--- src/rtl/sram_responder.sv ---
// rtl/sram_responder.sv - SRAM bus target: cs/we/oe decode, self-clear, pipelined reads, error flags, access counters
module sram_responder #(
  parameter int ADDR_W = 5,
  parameter int DATA_W = 8,
  parameter int RD_LAT = 2
) (
  input  logic              clk,
  input  logic              reset,
  input  logic              cs_n,
  input  logic              we_n,
  input  logic              oe_n,
  input  logic [ADDR_W-1:0] addr,
  input  logic [DATA_W-1:0] data_in,
  output logic [DATA_W-1:0] data_out,
  output logic              rd_valid,
  output logic              busy,
  output logic              err,
  output logic              err_flag,
  output logic [7:0]        rd_count,
  output logic [7:0]        wr_count
);

  localparam int DEPTH   = 2 ** ADDR_W;
  // RD_LAT=1 returns straight from the array, so the pipe needs RD_LAT-1 stages (at least one declared)
  localparam int PIPE_N  = (RD_LAT > 1) ? RD_LAT - 1 : 1;
  localparam int OUT_IDX = (RD_LAT > 1) ? RD_LAT - 2 : 0;

  typedef enum logic {
    ST_CLEAR,
    ST_IDLE
  } state_t;

  state_t              state;
  logic [ADDR_W-1:0]   clr_ptr;
  logic [DATA_W-1:0]   mem [DEPTH];
  logic [PIPE_N-1:0]   pipe_v;
  logic [DATA_W-1:0]   pipe_d [PIPE_N];

  logic                wr_acc;
  logic                rd_acc;
  logic                ill_acc;
  logic                busy_hit;
  logic [DATA_W-1:0]   rd_word;
  logic                ret_v;
  logic [DATA_W-1:0]   ret_d;

  always_comb begin
    wr_acc   = 1'b0;
    rd_acc   = 1'b0;
    ill_acc  = 1'b0;
    busy_hit = 1'b0;
    if (state == ST_IDLE) begin
      wr_acc  = !cs_n && !we_n &&  oe_n;
      rd_acc  = !cs_n &&  we_n && !oe_n;
      ill_acc = !cs_n && !we_n && !oe_n;
    end else begin
      busy_hit = !cs_n;
    end
  end

  assign rd_word = mem[addr];

  always_comb begin
    ret_v = 1'b0;
    ret_d = '0;
    if (RD_LAT == 1) begin
      ret_v = rd_acc;
      ret_d = rd_word;
    end else begin
      ret_v = pipe_v[OUT_IDX];
      ret_d = pipe_d[OUT_IDX];
    end
  end

  // Array kept reset-free so it maps onto RAM; the CLEAR walk zeroes it instead
  always_ff @(posedge clk) begin
    if (state == ST_CLEAR) begin
      mem[clr_ptr] <= '0;
    end else if (wr_acc) begin
      mem[addr] <= data_in;
    end
  end

  always_ff @(posedge clk or posedge reset) begin
    if (reset) begin
      state    <= ST_CLEAR;
      clr_ptr  <= '0;
      busy     <= 1'b1;
      data_out <= '0;
      rd_valid <= 1'b0;
      err      <= 1'b0;
      err_flag <= 1'b0;
      rd_count <= 8'd0;
      wr_count <= 8'd0;
      pipe_v   <= '0;
      for (int i = 0; i < PIPE_N; i++) begin
        pipe_d[i] <= '0;
      end
    end else begin
      case (state)
        ST_CLEAR: begin
          clr_ptr <= clr_ptr + 1'b1;
          if (&clr_ptr) begin
            state <= ST_IDLE;
            busy  <= 1'b0;
          end
        end
        default: begin
          busy <= 1'b0;
        end
      endcase

      pipe_v[0] <= rd_acc;
      pipe_d[0] <= rd_word;
      for (int i = 1; i < PIPE_N; i++) begin
        pipe_v[i] <= pipe_v[i-1];
        pipe_d[i] <= pipe_d[i-1];
      end

      rd_valid <= ret_v;
      if (ret_v) begin
        data_out <= ret_d;
      end

      err <= ill_acc || busy_hit;
      if (ill_acc || busy_hit) begin
        err_flag <= 1'b1;
      end

      if (rd_acc && (rd_count != 8'hFF)) begin
        rd_count <= rd_count + 8'd1;
      end
      if (wr_acc && (wr_count != 8'hFF)) begin
        wr_count <= wr_count + 8'd1;
      end
    end
  end

endmodule

--- config.mk ---
export PLATFORM = asap7
export DESIGN_NAME = sram_responder
export DESIGN_NICKNAME = d
export VERILOG_FILES = /design/src/rtl/sram_responder.sv
export SDC_FILE = /design/constraint.sdc
export NUM_CORES = 1
export LEC_CHECK = 0
export BUFFER_PORTS_ARGS = -buffer_cell BUFx2_ASAP7_75t_R
export CORE_ASPECT_RATIO = 1.1
export CORE_MARGIN = 1
export CORE_UTILIZATION = 40
export CORNER = BC
export DETAILED_ROUTE_END_ITERATION = 7
export PLACE_DENSITY = 0.72
export SLEW_MARGIN = 10
export SYNTH_ARGS = -nofsm -noshare
export SYNTH_HDL_FRONTEND = slang
export SYNTH_SLANG_ARGS = --single-unit
export TNS_END_PERCENT = 50
--- constraint.sdc ---
# times in ps, capacitances in fF
create_clock -name clk -period 240 [get_ports clk]
set_input_delay 48 -clock clk [delete_from_list [all_inputs] [get_ports clk]]
set_output_delay 48 -clock clk [all_outputs]
set_load 2 [all_outputs]
; Word-level counts from Yosys, hierarchy flattened
; Memory sizes are Yosys's and may differ from the RTL's. A register that Yosys moved wholly into a read port is not among the register bits.
; Cells that the tools add are included.
[word_totals]
ff_bits = 35
ram_bits = 256
inputBits = 18
out_inout_bits = 28
elab_cells = 45
mem_count = 1
[classes]
addsub = 3
eq_ne = 2
n_mux = 15
n_reduce_logical = 14
[memory_table]
columns = name, depth, width, rd, rd_ports_with_merged_regs, write_ports, line_no
row1 = mem, 32, 8, 1, 1, 1, 35  ; logic [DATA_W-1:0] mem [DEPTH];
[ops]
columns = op, n
row1 = $add A8 B1 Y8 const B, 2
row2 = $ne A8 B8 Y1 const B, 2
row3 = $mux W1, 13
row4 = $mux W8, 1
row5 = $reduce_or A8 Y1, 1
row6 = $logic_and A1 B1 Y1, 7
row7 = $add A5 B1 Y5 const B, 1
row8 = $mux W5, 1
row9 = $reduce_and A5 Y1, 1
row10 = $logic_not A1 Y1, 3
row11 = $reduce_bool A2 Y1, 1
row12 = $logic_or A1 B1 Y1, 1

; Depth between registers and ports, before layout
; Gate-level depths: netlist of the first run.
[depth]
word_depth = 9
depth_mapped = 9
ltp_nobuf = 6

; Worst setup path before layout of the first run
; No wires, ideal clock.
[synth_timing]
kind = input to register
from = in addr[1]
to = mem mem[10][6]
setup_ps = 14.4
arrival_time_ps = 220.6
required_time_ps = 225.6
slack_ps = 5.0
cell_stages = 8
path_buffers = 3
path_cell_list = BUFx2 INVx1 OR5x1 AO221x1 BUFx6f BUFx2 OR3x1 OAI21x1
[synth_via]
elab_chain_cells = 1
[synth_lines]
columns = element, line_no
row1 = start: declaration, 12  ; input logic [ADDR_W-1:0] addr,
row2 = $mux W5 (no source line), n/a
row3 = end: declaration, 35
; Every way passes these cells.

; Worst setup path in the final report of the first run
[layout_timing]
from = reg state
to = mem mem[13][6]
[layout_via]
elab_chain_cells = 6
elab_cells_between_ends = 9
cone_classes = mux (8) / reduce/logical (1)
[layout_lines]
columns = element, line_no
row1 = start: declaration, 33  ; state_t state;
row2 = start signal: assignment, 86  ; state <= ST_CLEAR;
row3 = start signal: assignment, 104  ; state <= ST_IDLE;
row4 = $mux W1, 52  ; if (state == ST_IDLE) begin
row5 = $mux W1, 79  ; end else if (wr_acc) begin
row6 = $mux W1, 77  ; if (state == ST_CLEAR) begin
row7 = $mux W1 (not written as such), 80  ; mem[addr] <= data_in;
row8 = $reduce_or A8 Y1 (no source line), n/a
row9 = $mux W8 (no source line) (tied with other cells), n/a
; Several ways; a longest one is shown, not always the timed one.

==> out/results.ini, run 1 <==
[synthesis]
synth_area_leaders=DFFHQNx1, NAND2x1, DFFASRHQNx1
synth_area_um2=218
synth_comb_area_leader=simple AND/OR/NAND/NOR gates
synthTopCellsByCount=DFFHQNx1, NAND2x1, AND4x1
yosysTopAreaCell=DFFHQNx1
ys_ff_latch=299
yosys_most_used_dff=DFFHQNx1
synth-xor-area-share_pct=0.882
synthAdderAreaFrac_pct=0
synth_simple_gate_area_share_pct=27.8
synthCells=1585
yosys_warnings=1
synth_top_area_share_pct=34.2
synth_compound_area_share_pct=22.0
synth_area_per_cell_um2=0.138
synth.most_common_cell=DFFHQNx1
yosysSeqAreaShare_pct=41.7
synth_async_sr_flop_share_pct=14.4
synth.distinct_cells=39

[clock_tree]
clk_path_buf_depth=3
cts_tree=built
cts_sinks=299
clkTransAtPathRegs_ps=13
cts_root_buffer=BUFx8
htreeDepth=1
insertion_delay_ps=69
cts_buffers=17

[floorplan]
die_y_um=26.5
core_area_um2=539
initial_utilization_pct=40.5
pin_count=46
die_w_um=24.3
rows=90
dieArea_um2=643

[timing]
rsz0062_at_grt=true
drv_slew=0
slew_headroom_pct=68.8
final.min_clock_period_ps=235
clock.fmax_mhz=4250
fin_crit_sh_pct=98.0
tns_ps=0
worstMarginPinSlew_ps=99.9
finalClockSkew_ps=8.19
finalSetupViolCount=0
hold_violations=0

[routing]
drt-pass1-iter-count=4
vias=15800
post-route-drc-count=0
vias_per_cell=8.42
post_drt_wl_per_cell_um=2.75
routed_wl_um=5170
drt_iter0_drc=406
drtAntennaViolNets=0

[placement]
place_hpwl_um=3800
port_buffers=45
place.gp.congestion=0.603

[worst_setup_path]
arrival_ps=291
start_kind=flip-flop
rrSetupSlack_ps=5
crit_required_ps=296
critPathKind=reg -> reg
worstSetupEndpointType=flip-flop
cp_max_fo=24

[run_status]
status=finished, final reports clean

[final_layout]
fin_nets=1706
drive_above_1_share_pct=24.4
num_antenna_cells=0
syn_to_final_growth_pct=10.6
final_util_pct=44.7

[min_path]
holdCritPathClass=in -> reg

[grt]
grt_pass1_wl_um=7800
grt_pass1_vias=13900
overflow=0
grt_max_degree=44
track_usage_pct=9.49

[power]
peakVddDrop_mv=6.49
leakage_nw=160
p_per_area_nw_per_um2=16200

[run]
maxCapViolations=0

==> logic make-up after synthesis <==
logic type,Yosys count
compound gates,403
buf+inv,241
flops,299
simple gates,629
other cells,1
xor+xnor,12
==> timing repair <==
item,in CTS,in global routing
hold buffers,2,0
hold endpoints to repair,4,0
endpoints found under the setup margin,0,32
resized for setup,0,7
setup buffers,0,3
==> per-stage QoR <==
step | power (W) | area (um2) | instances | hold WS (ps) | setup WS, ps
after global placement | 0.00257 | 234 | 1844 | 34.6 | -4.22
final | 0.00392 | 241 | 1878 | 8.18 | 4.91
after detailed placement | 0.00258 | 234 | 1844 | 34.9 | -6.61
after floorplan | 0.00243 | 220 | 1627 | 33.7 | 5.00
after CTS | 0.00392 | 241 | 1875 | 4.61 | 5.71
after global routing | 0.00400 | 241 | 1878 | 4.48 | -1.79
==> metal layers <==
layer | share of wire (%) | global-route usage (%) | up-vias | wire length, um
M7 | 0 | 0 | - | 0
M5 | 2.2 | 1.70 | 0 | 116
M6 | 0 | 0 | 0 | 0
M1 | - | - | 5860 | -
M2 | 35 | 21.2 | 8772 | 1800
M4 | 10 | 1.90 | 96 | 537
M3 | 52 | 20.9 | 1082 | 2710
==> layout make-up <==
type / instances / area (um2)
tie cells: 43 / 1.88
multi-input cells: 1044 / 111
well taps: 180 / 5.25
inverters: 74 / 3.27
repair buffers: 209 / 22.7
flip-flops and latches: 299 / 91.0
fillers: 2442 / 298
clock inverters: 5 / 0.467
clock buffers: 24 / 6.09
==> where the power goes <==
group,internal [W],switching [W]
Sequential,0.00193,0.0000627
Clock,0.000718,0.000678
Combinational,0.000236,0.000296
Total,0.00288,0.00104
==> sequential cells by signal, indices dropped and copies added (netlist names), 5 cells and up <==
signal / count
clr_ptr: 5
data_out: 8
mem: 256
pipe_d: 8
rd_count: 8
wr_count: 8
==> cell usage in the layout, fill, tap and decap left out, types with 3 or more instances in the layout <==
cell / netlist / final
AND5x1: 18 / 18
INVx1: 74 / 73
OA21x2: 23 / 23
AOI22x1: 4 / 4
AND3x1: 6 / 5
BUFx2: 135 / 50
BUFx6f: 8 / 76
NAND2x1: 237 / 237
OAI21x1: 114 / 114
AND4x1: 138 / 138
OR4x1: 69 / 69
BUFx16f: 0 / 14
INVx3: 0 / 3
NAND3x2: 7 / 7
DFFASRHQNx1: 43 / 43
BUFx4f: 1 / 3
AO31x2: 5 / 5
NOR2x2: 3 / 3
AOI21x1: 135 / 135
TIEHIx1: 1 / 43
OA211x2: 37 / 37
AO33x2: 44 / 44
AND2x2: 26 / 26
OR2x2: 12 / 12
BUFx8: 0 / 3
BUFx3: 22 / 81
OR5x1: 8 / 8
OR3x1: 82 / 82
NOR2x1: 18 / 18
DFFHQNx1: 256 / 256
AO22x1: 6 / 6
XNOR2x2: 10 / 10
AO21x1: 31 / 30
==> path summary, 6_finish.rpt <==
| kind | depth (start not counted) | start | to |
|---|---|---|---|
| max | 9 | state$_DFF_PP0_ | mem[13][6]$_DFFE_PP_ |
| min | 3 | cs_n | err$_DFF_PP0_ |
| max reg2reg | 9 | state$_DFF_PP0_ | mem[13][6]$_DFFE_PP_ |
| min reg2reg | 1 | mem[9][4]$_DFFE_PP_ | mem[9][4]$_DFFE_PP_ |
| max in group asynchronous | 4 | reset | busy$_DFFE_PP1P_ |
| min in group asynchronous | 4 | reset | wr_count[2]$_DFFE_PP0P_ |
==> critical path, stage by stage (launching register included) <==
cell         delay [ps]
DFFASRHQNx1          47
BUFx3                20
NOR2x2                9
AND3x2               26
BUFx6f               16
BUFx4f               18
NAND2x1              11
BUFx10               22
OR4x1                34
OAI21x1               6
No activity file was read; power rests on OpenSTA's default activity.
==> run 2: changes to the inputs <==
CORE_MARGIN = 1.2   (was 1)
==> out/results.ini, run 2 (same netlist as run 1, synthesis figures left out) <==
[placement]
port_buffers=45
place_area_um2=234
dpl.cell_count=1841
place.gp.congestion=0.608
place_hpwl_um=3750

[final_layout]
regArea_um2=91.0
stdcell_count=1871
fillers=2453
layout_commonest_cell=DFFHQNx1
num_antenna_cells=0
multi_input_area_um2=111
syn_to_final_growth_pct=10.7
final_cell_mix=DFFHQNx1, NAND2x1, AND4x1
final_util_pct=44.8
regMostFlops=mem
fin_nets=1700
largest_reg_flops=256
drive_above_1_share_pct=24.1
stdcell_area_um2=241

[floorplan]
core_area_um2=539
die_y_um=26.9
initial_utilization_pct=40.5
rows=90
pin_count=46
die_w_um=24.7
dieArea_um2=663

[worst_setup_path]
slowest_delay_ps=55
critPathSlowestCell=DFFASRHQNx1
cp_max_fo=24
critPathKind=reg -> reg
start_kind=flip-flop
endpoint=mem[24][6]$_DFFE_PP_
arrival_ps=288
r2r_end=mem[24][6]$_DFFE_PP_
reg2reg_from=state$_DFF_PP0_
worstSetupEndpointType=flip-flop
crit_required_ps=293
path_delay_family=simple AND/OR/NAND/NOR gates
rrSetupSlack_ps=5
cp.depth=6
critical_path.startpoint=state$_DFF_PP0_
critical_path.cell_chain=OR2x2, OR4x1, AO22x1, BUFx6f, OR4x1, OAI21x1
r2r_cells=6
crit_top_cell=OR4x1
critPathBufInv=1

[clock_tree]
clk_path_buf_depth=3
cts_buffers=17
cts_resized=0
cts_sinks=299
clkTransAtPathRegs_ps=16
insertion_delay_ps=66
cts_tree=built
cts_root_buffer=BUFx8
htreeDepth=1
cts_setup_buffers=0

[grt]
overflow=0
track_usage_pct=9.01
grt_pass1_vias=13800
grt_pass1_wl_um=7750
grt_max_degree=71

[routing]
drt_iter0_drc=420
vias_per_cell=8.39
vias=15700
drt-pass1-iter-count=4
wl_m2_um=1790
post_drt_wl_per_cell_um=2.73
post-route-drc-count=0
drtAntennaViolNets=0
wl_m3_um=2640
routed_wl_um=5110
dr_wl_m4_um=543

[timing]
slew_headroom_pct=59.6
worstMarginPinSlew_ps=129
fin_crit_sh_pct=97.8
finalClockSkew_ps=5.26
clock.fmax_mhz=4260
rsz0062_at_grt=false
drv_slew=0
hold_violations=0
holdWs_ps=5.46
final.min_clock_period_ps=235
finalSetupViolCount=0

[run_status]
status=finished, final reports clean

[power]
p_per_area_nw_per_um2=16600
leakage_nw=160
peakVddDrop_mv=7.12

[min_path]
holdCritPathClass=in -> reg

[run]
maxCapViolations=0

[run 2: repair_timing]
| item | CTS | global route |
|---|---|---|
| hold endpoints to repair | 1 | 0 |
| setup endpoints to repair | 0 | 2 |
| hold buffers | 1 | 0 |
[run 2: metrics by stage]
step                      worst slack [ps]  total power [W]  TNS [ps]
after floorplan                       5.00          0.00243         0
after global placement               -2.10          0.00257     -3.07
after detailed placement             -2.19          0.00258     -21.1
after CTS                             8.96          0.00400         0
after global routing                 0.106          0.00407         0
final                                 5.25          0.00400         0
[run 2: routing by layer]
metal / part of all wire (%) / track usage (%) / vias up
M7: 0.12 / 0.100 / -
M6: 0.020 / 0 / 2
M5: 2.3 / 1.74 / 3
M4: 11 / 1.93 / 91
M3: 52 / 19.3 / 1020
M2: 35 / 20.5 / 8741
M1: - / - / 5847
[run 2: final cells by class]
type                       instances  share of cell area [%]
clock inverter                     3                   0.199
timing repair buffer             203                    9.18
inverter                          74                    1.35
sequential                       299                    37.7
tap                              180                    2.17
multi-input combinational       1044                    45.8
clock buffer                      25                    2.81
tie                               43                   0.779
[run 2: power by group]
group	switching, W	internal (W)
clock	0.000675	0.000800
sequential	0.0000619	0.00193
combinational	0.000297	0.000234
[run 2: worst min path at each step]
stage / endpoint / slack (ps) / cells past startpoint / from
floorplan: mem[10][0]$_DFFE_PP_ / 34 / 1 / mem[10][0]$_DFFE_PP_
global placement: mem[10][0]$_DFFE_PP_ / 35 / 1 / mem[10][0]$_DFFE_PP_
detailed placement: mem[9][4]$_DFFE_PP_ / 35 / 1 / mem[9][4]$_DFFE_PP_
CTS: err$_DFF_PP0_ / 3 / 3 / we_n
global route: err$_DFF_PP0_ / 3 / 3 / we_n
finish: err$_DFF_PP0_ / 5 / 3 / we_n
[run 2: tightest hold or removal path: stages]
cell and delay (ps):
BUFx2 13, OA21x2 16, NOR2x1 7
==> run 3: changes to the inputs <==
MAX_ROUTING_LAYER = M5   (was default)
==> out/results.ini, run 3 (same netlist as run 1, synthesis figures left out) <==
[run_status]
status=finished with violations
failed_checks=slew limit, setup timing

[worst_setup_path]
arrival_ps=337
worstSetupEndpointType=flip-flop
start_kind=primary input
cp_max_fo=70
rrSetupSlack_ps=4
r2r_end=mem[21][4]$_DFFE_PP_
r2r_cells=7
crit_required_ps=289
critPathKind=in -> reg
reg2reg_from=state$_DFF_PP0_

[floorplan]
initial_utilization_pct=40.5
die_w_um=24.7
pin_count=46
rows=90
core_area_um2=539
die_y_um=26.9
dieArea_um2=663

[final_layout]
num_antenna_cells=0
fillers=2489
stdcell_count=1872
drive_above_1_share_pct=24.2
syn_to_final_growth_pct=10.4
fin_nets=1700
final_cell_mix=DFFHQNx1, NAND2x1, AND4x1
regMostFlops=mem
stdcell_area_um2=241
largest_reg_flops=256
layout_commonest_cell=DFFHQNx1

[routing]
dr_wl_m4_um=490
post-route-drc-count=0
post_drt_wl_per_cell_um=2.78
vias=15700
routed_wl_um=5210
drtAntennaViolNets=0
wl_m2_um=1870
drt-pass1-iter-count=6
drt_iter0_drc=370
vias_per_cell=8.39
wl_m3_um=2760

[power]
peakVddDrop_mv=6.42
leakage_nw=160
p_per_area_nw_per_um2=16100

[clock_tree]
cts_tree=built
clkTransAtPathRegs_ps=14
cts_root_buffer=BUFx8
cts_buffers=17
htreeDepth=1
clk_path_buf_depth=3
cts_sinks=299
insertion_delay_ps=67

[timing]
rsz0062_at_grt=false
fin_crit_sh_pct=120
hold_violations=0
worst_slack_ps=-47.8
final.min_clock_period_ps=288
clock.fmax_mhz=3470
finalClockSkew_ps=6.13
holdWs_ps=8.07
worstMarginPinSlew_ps=399
finalSetupViolCount=8
drv_slew=40
slew_headroom_pct=-24.8
tns_ps=-359

[run]
maxCapViolations=0

[grt]
grt_pass1_vias=14000
track_usage_pct=11.9
overflow=0
grt_pass1_wl_um=7850
grt_max_degree=71

[placement]
port_buffers=45
post-place-ws_ps=-4.45
place.gp.congestion=0.706
place_area_um2=234
place_hpwl_um=3800
dpl.cell_count=1841

[min_path]
holdCritPathClass=in -> async

## run 3: cell count changes in the layout (fill, tap and decap cells not counted), sizes merged
cell,previous run,this run
CKINVDC,1,2
INV,76,81
BUF,228,223
## run 3: per-stage QoR
| step | total power (W) | util, % |
|---|---|---|
| after global routing | 0.00395 | 44.7 |
| after detailed placement | 0.00258 | 43.4 |
| after floorplan | 0.00243 | - |
| after CTS | 0.00387 | 44.6 |
| final | 0.00388 | 44.7 |
| after global placement | 0.00257 | 43.4 |
## run 3: how the worst max path moves through the flow
stage	slack, ps	to	start
finish	-48	pipe_d[7]$_DFF_PP0_	addr[1]
global route	0.6	mem[21][2]$_DFFE_PP_	state$_DFF_PP0_
CTS	4	mem[10][7]$_DFFE_PP_	state$_DFF_PP0_
detailed placement	-4	mem[10][4]$_DFFE_PP_	cs_n
global placement	-2	mem[11][7]$_DFFE_PP_	cs_n
floorplan	5	mem[10][6]$_DFFE_PP_	addr[1]
## run 3: what timing repair did
item	in CTS	in global routing
setup endpoints to repair	0	18
gates resized for setup	0	3
hold endpoints to repair	1	0
setup buffers	0	1
hold buffers	1	0
## run 3: critical path, stage by stage
cell	delay [ps]
BUFx3	13
INVx3	8
BUFx24	22
NAND2x1	54
AO33x2	29
OA211x2	21
OR4x1	13
## run 3: area by class of cell
cell class / count / area [um2] / area share, %
clock buffer: 20 / 5.39 / 2.24
multi-input combinational: 1044 / 111 / 46.0
timing repair buffer: 203 / 22.2 / 9.22
tie: 43 / 1.88 / 0.781
clock inverter: 9 / 1.25 / 0.520
sequential: 299 / 91.0 / 37.8
inverter: 74 / 3.27 / 1.36
tap: 180 / 5.25 / 2.18
## run 3: per-layer routing
| layer | GRT usage [%] | up-vias | share of wire (%) |
|---|---|---|---|
| M3 | 20.4 | 953 | 53 |
| M2 | 20.5 | 8815 | 36 |
| M4 | 1.84 | 87 | 9.4 |
| M1 | - | 5847 | - |
| M6 | - | 0 | 0 |
| M7 | - | - | 0 |
| M5 | 1.31 | 0 | 1.8 |
## run 3: report_power, final
| part | switching (W) | internal, W |
|---|---|---|
| Clock | 0.000693 | 0.000654 |
| Combinational | 0.000297 | 0.000248 |
| Sequential | 0.0000614 | 0.00193 |
